## src/rtl/store_narrow_serializer.sv

```systemverilog
// store_narrow_serializer
//
// Takes a 64-bit store operand and an access size (byte/half/word/double).
// It drops the bits above the access width and writes the remaining bytes to
// a byte-wide memory port, one byte per accepted cycle, least significant
// byte first.
//
// Ports:
//   clk, reset          clock and synchronous active-high reset
//   req_valid/req_ready request handshake (ready only in IDLE)
//   req_addr            byte address of the least significant byte
//   req_data            store operand (only the low 8*N bits are used)
//   req_size            00=byte, 01=half, 10=word, 11=double
//   mem_we              byte write strobe
//   mem_addr/mem_wdata  address and data of the current byte (0 when idle)
//   mem_ack             memory accepted the current byte
//   busy                a request is in progress
//   done                one-cycle pulse on completion
//   err                 one-cycle pulse when a misaligned request is rejected
//
// All outputs are flops, so there is no combinational path from req_* or
// mem_ack to any output.

module store_narrow_serializer (
  input  logic        clk,
  input  logic        reset,
  input  logic        req_valid,
  output logic        req_ready,
  input  logic [63:0] req_addr,
  input  logic [63:0] req_data,
  input  logic [1:0]  req_size,
  output logic        mem_we,
  output logic [63:0] mem_addr,
  output logic [7:0]  mem_wdata,
  input  logic        mem_ack,
  output logic        busy,
  output logic        done,
  output logic        err
);

  typedef enum logic [1:0] {
    IDLE = 2'd0,
    SEND = 2'd1,
    DONE = 2'd2,
    ERR  = 2'd3
  } state_t;

  // Index of the last byte for an access size (N-1).
  function automatic logic [2:0] last_idx(input logic [1:0] size);
    case (size)
      2'b00:   last_idx = 3'd0;
      2'b01:   last_idx = 3'd1;
      2'b10:   last_idx = 3'd3;
      default: last_idx = 3'd7;
    endcase
  endfunction

  // Address is misaligned when addr mod N != 0.
  function automatic logic misaligned(input logic [2:0] addr_lo, input logic [1:0] size);
    case (size)
      2'b00:   misaligned = 1'b0;
      2'b01:   misaligned = addr_lo[0];
      2'b10:   misaligned = |addr_lo[1:0];
      default: misaligned = |addr_lo;
    endcase
  endfunction

  state_t      state_q, state_d;
  logic [2:0]  idx_q, idx_d;
  logic [63:0] addr_q, addr_d;
  logic [63:0] data_q, data_d;
  logic [1:0]  size_q, size_d;

  logic        req_ready_q, req_ready_d;
  logic        mem_we_q, mem_we_d;
  logic [63:0] mem_addr_q, mem_addr_d;
  logic [7:0]  mem_wdata_q, mem_wdata_d;
  logic        busy_q, busy_d;
  logic        done_q, done_d;
  logic        err_q, err_d;

  always_comb begin
    state_d = state_q;
    idx_d   = idx_q;
    addr_d  = addr_q;
    data_d  = data_q;
    size_d  = size_q;

    case (state_q)
      IDLE: begin
        if (req_valid) begin
          addr_d  = req_addr;
          data_d  = req_data;
          size_d  = req_size;
          idx_d   = 3'd0;
          state_d = misaligned(req_addr[2:0], req_size) ? ERR : SEND;
        end
      end
      SEND: begin
        // A cycle without ack is a stall: idx and therefore the outputs hold.
        if (mem_ack) begin
          if (idx_q == last_idx(size_q)) begin
            state_d = DONE;
          end else begin
            idx_d = idx_q + 3'd1;
          end
        end
      end
      default: state_d = IDLE;  // DONE and ERR last exactly one cycle
    endcase

    // Outputs are computed from the next state and registered.
    req_ready_d = (state_d == IDLE);
    busy_d      = (state_d != IDLE);
    done_d      = (state_d == DONE);
    err_d       = (state_d == ERR);
    mem_we_d    = (state_d == SEND);
    mem_addr_d  = 64'd0;
    mem_wdata_d = 8'd0;
    if (state_d == SEND) begin
      mem_addr_d  = addr_d + {61'd0, idx_d};
      mem_wdata_d = data_d[{idx_d, 3'b000} +: 8];
    end
  end

  always_ff @(posedge clk) begin
    if (reset) begin
      state_q     <= IDLE;
      idx_q       <= 3'd0;
      req_ready_q <= 1'b1;
      mem_we_q    <= 1'b0;
      mem_addr_q  <= 64'd0;
      mem_wdata_q <= 8'd0;
      busy_q      <= 1'b0;
      done_q      <= 1'b0;
      err_q       <= 1'b0;
    end else begin
      state_q     <= state_d;
      idx_q       <= idx_d;
      req_ready_q <= req_ready_d;
      mem_we_q    <= mem_we_d;
      mem_addr_q  <= mem_addr_d;
      mem_wdata_q <= mem_wdata_d;
      busy_q      <= busy_d;
      done_q      <= done_d;
      err_q       <= err_d;
    end
  end

  // Latched request fields carry no control meaning outside SEND.
  always_ff @(posedge clk) begin
    addr_q <= addr_d;
    data_q <= data_d;
    size_q <= size_d;
  end

  assign req_ready = req_ready_q;
  assign mem_we    = mem_we_q;
  assign mem_addr  = mem_addr_q;
  assign mem_wdata = mem_wdata_q;
  assign busy      = busy_q;
  assign done      = done_q;
  assign err       = err_q;

endmodule

```

## config.mk

```make
export PLATFORM = asap7
export DESIGN_NAME = store_narrow_serializer
export DESIGN_NICKNAME = d
export VERILOG_FILES = /design/src/rtl/store_narrow_serializer.sv
export SDC_FILE = /design/constraint.sdc
export NUM_CORES = 1
export LEC_CHECK = 0
export BUFFER_PORTS_ARGS = -buffer_cell BUFx2_ASAP7_75t_R
export CORE_MARGIN = 0.5
export CORE_UTILIZATION = 30
export CORNER = WC
export CTS_BUF_LIST = BUFx16f_ASAP7_75t_R
export DETAILED_ROUTE_END_ITERATION = 10
export PLACE_DENSITY_LB_ADDON = 0.3
export RECOVER_POWER = 100
export SYNTH_ARGS = -nofsm -noshare
export SYNTH_HDL_FRONTEND = slang
export SYNTH_SLANG_ARGS = --single-unit
```

## constraint.sdc

```tcl
# times in ps, capacitances in fF
create_clock -name clk -period 700 [get_ports clk]
set_input_delay 140 -clock clk [delete_from_list [all_inputs] [get_ports clk]]
set_output_delay 140 -clock clk [all_outputs]
set_load 2 [all_outputs]
```

After elaboration in Yosys (flattened, before gate mapping). Cells that the tools add are included.

Bits in registers: 212.

Add/subtract/negate cells: 2. Equal/unequal tests: 9. Shift-type cells: 1. Multiplexer cells: 19. Bitwise logic cells: 1. Reductions and logical operators: 9.

Operators with widths (number): $mux W64 (4); $add A64 B3 Y64 (1); $shiftx A64 B7 Y8 (1); $mux W3 (5); $pmux W3 S3 (1); $eq A2 B1 Y1 const B (4); $eq A2 B2 Y1 const B (4); $logic_not A2 Y1 (4); $mux W2 (4); $pmux W3 S2 (1); $pmux W2 S2 (1); $reduce_or A2 Y1 (2); $add A3 B1 Y3 const B (1); $eq A3 B3 Y1 (1); $pmux W1 S3 (1); $reduce_or A3 Y1 (1); $mux W1 (2); $reduce_and A2 Y1 (1); $reduce_bool A2 Y1 (1); $not A1 Y1 (1).

Depth between registers and ports, before layout. Gate-level depths: netlist of run 1.

Depth in word-level cells: 11. Mapped depth: 15.

Worst setup path after synthesis of run 1. Ideal clock, no wire load.

Path type: input -> register. Start point: in req_valid. End point: reg mem_addr_q[58] (netlist: mem_addr[58]). Library setup time: 9.2 ps. Arrival: 764.5 ps. Path slack: -73.6 ps. Stages on the path: 14. Path buffers: 5. Cell sequence: BUFx6f -> BUFx3 -> AND3x2 -> BUFx2 -> OR3x1 -> BUFx2 -> BUFx2 -> NOR2x1 -> FAx1 -> MAJx2 -> OR4x1 -> OR3x1 -> OA21x2 -> OA21x2.

Cells in the longest elaborated chain, start to end: 5.

RTL lines: start: declaration (RTL line 27) `input logic req_valid,`; branches (longest 5 deep; another with $add A64 B3 Y64); end signal: assignment (RTL line 142) `mem_addr_q <= mem_addr_d;`; end: declaration (RTL line 76) `logic [63:0] mem_addr_q, mem_addr_d;`.

Parallel ways; which one is timed is not known. A chain may end at the register's enable or synchronous reset.

Worst setup path in the final report of run 1.
Start point: reg state_q[1]. End point: reg mem_addr_q[51] (netlist: mem_addr[51]).

Cells in the longest elaborated chain, start to end: 6.

RTL lines: start: declaration (RTL line 68) `state_t state_q, state_d;`; start signal: assignment (RTL line 138) `state_q <= state_d;`; branches (longest 6 deep; another with $add A64 B3 Y64).

Parallel ways; which one is timed is not known.

==> results_dict.tcl, run 1 <==
set metrics [dict create \
    r2r_cells 10 \
    cp_data_arrival_time_ps 756 \
    grt_pass1_wl_um 5330 \
    multi_input_area_sq_um 73.1 \
    r2r_slack_ps 28 \
    fillers 2357 \
    yosys_warnings 1 \
    rr_startpoint "state_q[1]" \
    fin_crit_ps 672 \
    cts_hold_buffers 0 \
    worst-path-buf-inv 2 \
    drt_pass1_iterations 4 \
    mostFrequentLayoutCell "BUFx2" \
    die_height_um 23.3 \
    cts_root_buf "BUFx16f" \
    gr-usage-all-layers_pct 7.92 \
    syn_nets 1308 \
    final_cell_mix "291 x BUFx2, 212 x DFFHQNx1, 154 x NAND2x1" \
    clockBufferDepth 3 \
    syn_area_sq_um 150 \
    crit_chain "BUFx5, AND3x4, AND5x1, AO21x1, AND3x1, AND2x2, AND4x1, BUFx2, NAND2x1, OA211x2" \
    h-tree-depth 1 \
    gp_congestion 0.589 \
    grt_max_degree 70 \
    insertedDiodeCount 0 \
    die_w_um 23.3 \
    fin_tns_setup_ps 0 \
    relSlewSlack_pct 35.2 \
    cts_tree "done" \
    wl_per_cell_um 2.35 \
    grt_pass1_vias 9773 \
    holdPathEnd "data_q[46]" \
    hp-class "input pin to flop" \
    overflow 0 \
    hold_depth 2 \
    clock_skew_ps 8.59 \
    routed_wl_um 3640 \
    wl_m3_um 1720 \
    grt_use_m3_pct 15.9 \
    io_buffers 210 \
    worstReg2RegEnd "mem_addr[51]" \
    cts_setup_buffers 0 \
    core-area_sq_um 493 \
    die-area_sq_um 544 \
    ioPinCount 211 \
    required_ps 784 \
    max_stage_delay_ps 120 \
    crit_family "simple AND/OR/NAND/NOR gates" \
    maxCapViolCount 0 \
    use_m2_pct 18.7 \
    tightest_slew_ps 207 \
    crit_slowest_cell "DFFHQNx1" \
    finalInstanceArea_sq_um 173 \
    power.total_uw 827 \
    drtAntennaViolNets 0 \
    synth_top_area_share_pct 41.3 \
    clock.fmax_ghz 1.49 \
    synthCells 1173 \
    cellPowerDensity_nw_per_um2 4770 \
    busiest_layer "M2" \
    syn_to_final_growth_pct 15.8 \
    rows 82 \
    routed-via-count 10500 \
    worstSetupEndpointType "flop" \
    hold_violations 0 \
    cts_buffers 15 \
    yosys.area.top_type "DFFHQNx1" \
    slew_violations 0 \
    synth-seq-cells 212 \
    startpoint_type "flop" \
    dp_hpwl_um 2880 \
    p_leak_nw 2100 \
    finalSetupViolations 0 \
    ys_types 43 \
    crit_type "flop to flop" \
    final_nets 1511 \
    via_per_inst 6.80 \
    critPathMaxFanout 16 \
    dpl.cell_count 1523 \
    peakVddDrop_v 0.00168 \
    ys_seq_area_share_pct 41.3 \
    drt_iter0_drc 197 \
    route.m4.wl_um 275 \
    finalCritPeriodShare_pct 95.9 \
    outcome "finished clean" \
    seq_area_sq_um 61.8 \
    initial_core_util_pct 30.4 \
    yosys-top-cells-area "DFFHQNx1 41%, NAND2x1 9.0%, OA21x2 8.9%, AND2x2 4.8%, AO21x1 4.3%" \
    stdcell_count 1548 \
    grt_use_m4_pct 1.99 \
    clk_latency_ps 96 \
    clock_sinks 212 \
    placed_area_sq_um 168 \
    drive_above_1_share_pct 46.0 \
    clkTransAtPathRegs_ps 21 \
    rsz0062_at_grt "false" \
    hp-start "req_data[46]" \
    drcViolationCount 0 \
    drt-m2-wl_um 1500 \
    avgSynthCellArea_sq_um 0.128 \
    cts_resized 0 \
]
## report_power, final
group	leakage [nW]	internal [mW]	switching [mW]
Clock	118	0.120	0.106
Sequential	644	0.351	0.0219
Combinational	1340	0.118	0.108
## state kept, by name, summed over array words and instances (netlist names)
| register | count |
|---|---|
| mem_addr | 64 |
| size_q | 2 |
| idx_q | 3 |
| data_q | 64 |
| req_ready | 1 |
| busy | 1 |
| mem_wdata | 8 |
| addr_q | 64 |
| done | 1 |
| err | 1 |
| state_q | 2 |
| mem_we | 1 |
## area by class of cell
type / count / share of cell area [%]
Multi-Input combinational cell: 735 / 42.2
Sequential cell: 212 / 35.7
Timing Repair Buffer: 306 / 13.3
Tap cell: 164 / 2.76
Clock inverter: 10 / 0.564
Inverter: 106 / 2.70
Clock buffer: 15 / 2.78
## worst max path at each step
| stage | startpoint | end | cells after the start | slack (ps) |
|---|---|---|---|---|
| 6_report | state_q[1] | mem_addr[51] | 10 | 28 |
| 5_1_grt | state_q[1] | mem_addr[61] | 11 | 7 |
| 4_1_cts | idx_q[1] | mem_addr[58] | 11 | 30 |
| 3_5_place_dp | req_valid | mem_wdata[5] | 11 | -1 |
| 3_3_place_gp | req_valid | mem_wdata[5] | 11 | 3 |
| 2_1_floorplan | req_valid | mem_addr[58] | 14 | -24 |
## Yosys cell counts, drive strengths merged
library cell and instances:
FA 1, AO22 1, AO21 75, OA211 35, AND4 37, AOI22 1
OA21 131, NOR3 5, AOI21 9, INV 106, AOI211 7, OR3 7
AND5 30, MAJ 1, AOI221 1, OAI22 1, NOR2 34, OAI21 6
OR4 6, AND2 83, NAND2 154, XNOR2 10, AND3 55, OR2 33
XOR2 5, OR5 1, BUF 120, NAND3 5, OA31 1, DFFHQN 212
## stage by stage
stage | utilization (%) | hold slack, ps | worst slack, ps
after floorplan | - | 90.9 | -23.7
after global placement | 34.1 | 92.4 | 3.10
after detailed placement | 34.1 | 92.5 | -1.11
after CTS | 35.3 | 78.2 | 29.9
after global routing | 35.2 | 78.2 | 7.44
final | 35.2 | 83.5 | 28.4
## logic make-up (layout without fill, tap and decap cells)
group	Yosys count	count (layout)	synth area share, %
AND/OR/NAND/NOR	450	450	28.3
AO/OA/AOI/OAI	268	268	18.6
buffers and inverters	226	437	9.92
flip-flops	212	212	41.3
XOR/XNOR	15	15	1.63
adder cells (fa/ha/maj)	2	2	0.224
## per-layer routing
metal | part of all wire, % | vias up
M1 | - | 4267
M2 | 41 | 5550
M3 | 47 | 574
M4 | 7.5 | 139
M5 | 4.0 | 0
M6 | 0 | 0
M7 | 0 | -
Note: power is estimated with default switching activity, not from simulation.
==> run 2, diff against run 1 <==
--- a/config.mk
+++ b/config.mk
@@ -12,7 +12,7 @@
 export CTS_BUF_LIST = BUFx16f_ASAP7_75t_R
 export DETAILED_ROUTE_END_ITERATION = 10
 export PLACE_DENSITY_LB_ADDON = 0.3
-export RECOVER_POWER = 100
+export RECOVER_POWER = 50
 export SYNTH_ARGS = -nofsm -noshare
 export SYNTH_HDL_FRONTEND = slang
 export SYNTH_SLANG_ARGS = --single-unit
==> run 2 against run 1 <==
Utilization increased by 0.053 points. Final cell count unchanged. Clock skew rose by 0.085 ps. Clock power about the same. Routed wire length is essentially flat. Combinational power about the same. Non-clock buffer count is the same. Setup slack improved by 1.1 ps. Register-to-register slack hardly changed. Fmax is 0.17% higher. Sequential power is essentially flat. Worst hold slack hardly changed. Largest power group unchanged.
==> results_dict.tcl, run 2 (synthesis results as in run 1) <==
set metrics [dict create \
    outcome "finished clean" \
    initial_core_util_pct 30.4 \
    placed_area_sq_um 168 \
    clockBufferDepth 3 \
    clock_sinks 212 \
    maxCapViolCount 0 \
    core-area_sq_um 493 \
    ioPinCount 211 \
    grt_pass1_wl_um 5330 \
    cts_setup_buffers 0 \
    clock_skew_ps 8.67 \
    crit_type "flop to flop" \
    cp_data_arrival_time_ps 756 \
    dp_hpwl_um 2880 \
    slew_violations 0 \
    r2r_cells 11 \
    relSlewSlack_pct 36.6 \
    routed-via-count 10500 \
    drtAntennaViolNets 0 \
    cts_hold_buffers 0 \
    stdcell_count 1548 \
    cts_root_buf "BUFx16f" \
    drt_pass1_iterations 6 \
    grt_max_degree 70 \
    rsz0062_at_grt "false" \
    finalCritPeriodShare_pct 95.8 \
    clock.fmax_ghz 1.49 \
    mostFrequentLayoutCell "BUFx2" \
    worstSetupEndpointType "flop" \
    final_util_pct 35.2 \
    fin_crit_ps 670 \
    die-area_sq_um 544 \
    gr-usage-all-layers_pct 7.92 \
    wl_per_cell_um 2.35 \
    p_leak_nw 2120 \
    insertedDiodeCount 0 \
    cts_buffers 15 \
    drt_iter0_drc 227 \
    wl_m3_um 1720 \
    die_w_um 23.3 \
    startpoint_type "flop" \
    cts_resized 0 \
    route.m4.wl_um 280 \
    clkTransAtPathRegs_ps 21 \
    hold_violations 0 \
    syn_to_final_growth_pct 16.0 \
    gp_congestion 0.589 \
    grt_pass1_vias 9773 \
    h-tree-depth 1 \
    finalInstanceArea_sq_um 174 \
    die_height_um 23.3 \
    overflow 0 \
    cellPowerDensity_nw_per_um2 4770 \
    fin_tns_setup_ps 0 \
    rows 82 \
    via_per_inst 6.80 \
    drive_above_1_share_pct 46.2 \
    routed_wl_um 3640 \
    finalSetupViolations 0 \
    hp-class "input pin to flop" \
    cts_tree "done" \
    drt-m2-wl_um 1500 \
    peakVddDrop_v 0.00168 \
    hold_depth 2 \
    io_buffers 210 \
    clk_latency_ps 96 \
    dpl.cell_count 1523 \
    final_cell_mix "283 x BUFx2, 212 x DFFHQNx1, 154 x NAND2x1" \
    critPathMaxFanout 31 \
    drcViolationCount 0 \
    final_nets 1511 \
    tightest_slew_ps 203 \
    required_ps 786 \
]
## run 2: metrics by stage
stage,setup slack (ps),power [mW],hold WS (ps)
after global routing,9.15,0.854,78.2
after CTS,29.9,0.834,78.2
after detailed placement,-1.11,0.610,92.5
after floorplan,-23.7,0.570,90.9
after global placement,3.10,0.609,92.4
final,29.5,0.827,83.5
## run 2: final timing paths
path	from	end	slack, ps
max	state_q[1]	mem_addr[56]	30
min	req_data[46]	data_q[46]	83
max reg2reg	state_q[1]	mem_addr[56]	30
min reg2reg	data_q[53]	data_q[53]	92
## run 2: final cells by class
cell class / count / area (sq um)
clock buffer: 15 / 4.81
clock inverter: 10 / 0.977
fill: 2348 / 319
inverter: 106 / 4.69
multi-input combinational: 735 / 73.1
sequential: 212 / 61.8
tap: 164 / 4.78
timing repair buffer: 306 / 23.3
## run 2: critical path, stage by stage, from the launching register on
cell and delay (ps):
DFFHQNx1 119, NAND3x2 54, BUFx6f 59, BUFx2 65
AO21x1 33, OA211x2 48, AND4x1 52, AND5x1 62
AND4x2 66, BUFx2 36, NOR2x1 13, AND2x2 40
## run 2: power breakdown
part	switching, mW	internal [mW]
Combinational	0.108	0.118
Sequential	0.0219	0.351
Clock	0.106	0.120
## run 2: routing by layer
layer,track usage [%],vias up,part of all wire (%)
M7,0,-,0
M6,0,0,0
M5,1.98,0,4.0
M4,1.99,137,7.7
M3,15.9,595,47
M2,18.7,5520,41
M1,-,4267,-
==> run 3, diff against run 2 <==
--- a/config.mk
+++ b/config.mk
@@ -6,6 +6,8 @@
 export NUM_CORES = 1
 export LEC_CHECK = 0
 export BUFFER_PORTS_ARGS = -buffer_cell BUFx2_ASAP7_75t_R
+export CELL_PAD_IN_SITES_DETAIL_PLACEMENT = 0
+export CELL_PAD_IN_SITES_GLOBAL_PLACEMENT = 1
 export CORE_MARGIN = 0.5
 export CORE_UTILIZATION = 30
 export CORNER = WC
==> run 3 against run 2 <==
Count of clock-buffer cells in the layout unchanged. Highest routed layer unchanged. Power down 0.49%. Critical path type unchanged. Final cell count up 1.2%. Sequential power barely moved. Via count is 0.29% higher. First-iteration DRC count fell by 20%. Clock skew increased by 0.41 ps. Largest cell class unchanged.
==> results_dict.tcl, run 3 (synthesis results as in run 1) <==
set metrics [dict create \
    clock.fmax_ghz 1.48 \
    outcome "finished clean" \
    setup_ws_ps 24.2 \
    tightest_slew_ps 218 \
    grt_pass1_wl_um 5450 \
    syn_to_final_growth_pct 16.6 \
    critPathMaxFanout 39 \
    insertedDiodeCount 0 \
    required_ps 787 \
    placed_area_sq_um 169 \
    cp_data_arrival_time_ps 762 \
    cts_setup_buffers 0 \
    power.total_uw 823 \
    clkTransAtPathRegs_ps 22 \
    mostFrequentLayoutCell "BUFx2" \
    die-area_sq_um 544 \
    finalSetupViolations 0 \
    cellPowerDensity_nw_per_um2 4720 \
    maxCapViolCount 0 \
    worstSetupEndpointType "flop" \
    gr-usage-all-layers_pct 8.07 \
    routed_wl_um 3690 \
    busiest_layer "M2" \
    dp_hpwl_um 2920 \
    final_util_pct 35.4 \
    post-place-ws_ps -10.5 \
    cts_root_buf "BUFx16f" \
    hold_slack_ps 82.2 \
    via_per_inst 6.74 \
    drive_above_1_share_pct 46.6 \
    hp-class "input pin to flop" \
    cts_resized 0 \
    rows 82 \
    clock_sinks 212 \
    startpoint_type "flop" \
    grt_use_m3_pct 16.4 \
    grt_use_m4_pct 2.14 \
    die_w_um 23.3 \
    hold_violations 0 \
    dpl.cell_count 1542 \
    seq_area_sq_um 61.8 \
    p_leak_nw 2130 \
    final_nets 1530 \
    fin_crit_ps 676 \
    clk_latency_ps 95 \
    relSlewSlack_pct 31.7 \
    multi_input_area_sq_um 73.1 \
    drcViolationCount 0 \
    cts_tree "done" \
    rsz0062_at_grt "false" \
    use_m2_pct 18.8 \
    clockBufferDepth 3 \
    fillers 2414 \
    final_cell_mix "302 x BUFx2, 212 x DFFHQNx1, 154 x NAND2x1" \
    io_buffers 210 \
    overflow 0 \
    ioPinCount 211 \
    slew_violations 0 \
    finalInstanceArea_sq_um 174 \
    cts_buffers 15 \
    clock_skew_ps 9.09 \
    gp_congestion 0.577 \
    wl_per_cell_um 2.35 \
    peakVddDrop_v 0.00159 \
    grt_max_degree 75 \
    initial_core_util_pct 30.4 \
    die_height_um 23.3 \
    finalCritPeriodShare_pct 96.5 \
    crit_type "flop to flop" \
    fin_tns_setup_ps 0 \
    h-tree-depth 1 \
    routed-via-count 10600 \
    drtAntennaViolNets 0 \
    core-area_sq_um 493 \
    stdcell_count 1566 \
    cts_hold_buffers 0 \
    drt_iter0_drc 181 \
    drt_pass1_iterations 4 \
    grt_pass1_vias 9911 \
]
[run 3: cell types whose count changed in the layout (fill, tap and decap cells not counted)]
cell / previous run / this run
BUFx2: 283 / 302
INVx1: 105 / 110
BUFx5: 3 / 0
INVx2: 6 / 3
BUFx6f: 10 / 12
BUFx3: 10 / 11
CKINVDCx5p33: 1 / 0
INVx5: 1 / 0
INVx6: 2 / 1
[run 3: critical path: stages (launching register included)]
cell and delay (ps):
DFFHQNx1 113, NAND3x2 68, BUFx6f 71, OR2x2 53, AND5x1 73, AND3x2 57
AND5x1 62, AND4x2 69, BUFx2 37, NOR2x1 12, AND2x2 41
[run 3: final timing paths]
path | from | to | slack (ps) | cells after the start
worst max-delay path | state_q[0] | mem_addr[56] | 24 | 10
worst min-delay path | req_data[11] | data_q[11] | 82 | 2
worst max register to register | state_q[0] | mem_addr[56] | 24 | 10
worst min register to register | data_q[50] | data_q[50] | 93 | 2
[run 3: area by class of cell]
type	instances	area share (%)
multi-input cells	735	41.9
flip-flops and latches	212	35.4
repair buffers	325	14.2
clock buffers	15	2.76
well taps	164	2.74
inverters	106	2.69
clock inverters	9	0.276
[run 3: metal layers]
| metal | routed length (um) | share of wire (%) | up-vias |
|---|---|---|---|
| M2 | 1550 | 42 | 5605 |
| M5 | 139 | 3.8 | 0 |
| M1 | - | - | 4303 |
| M6 | 0 | 0 | 0 |
| M7 | 0 | 0 | - |
| M3 | 1760 | 48 | 497 |
| M4 | 237 | 6.4 | 145 |
[run 3: power by group]
part           internal, mW  switching (mW)  total (mW)  leakage (nW)
combinational         0.121           0.109       0.231          1370
clock                 0.118           0.100       0.219           111
sequential            0.351          0.0215       0.373           644
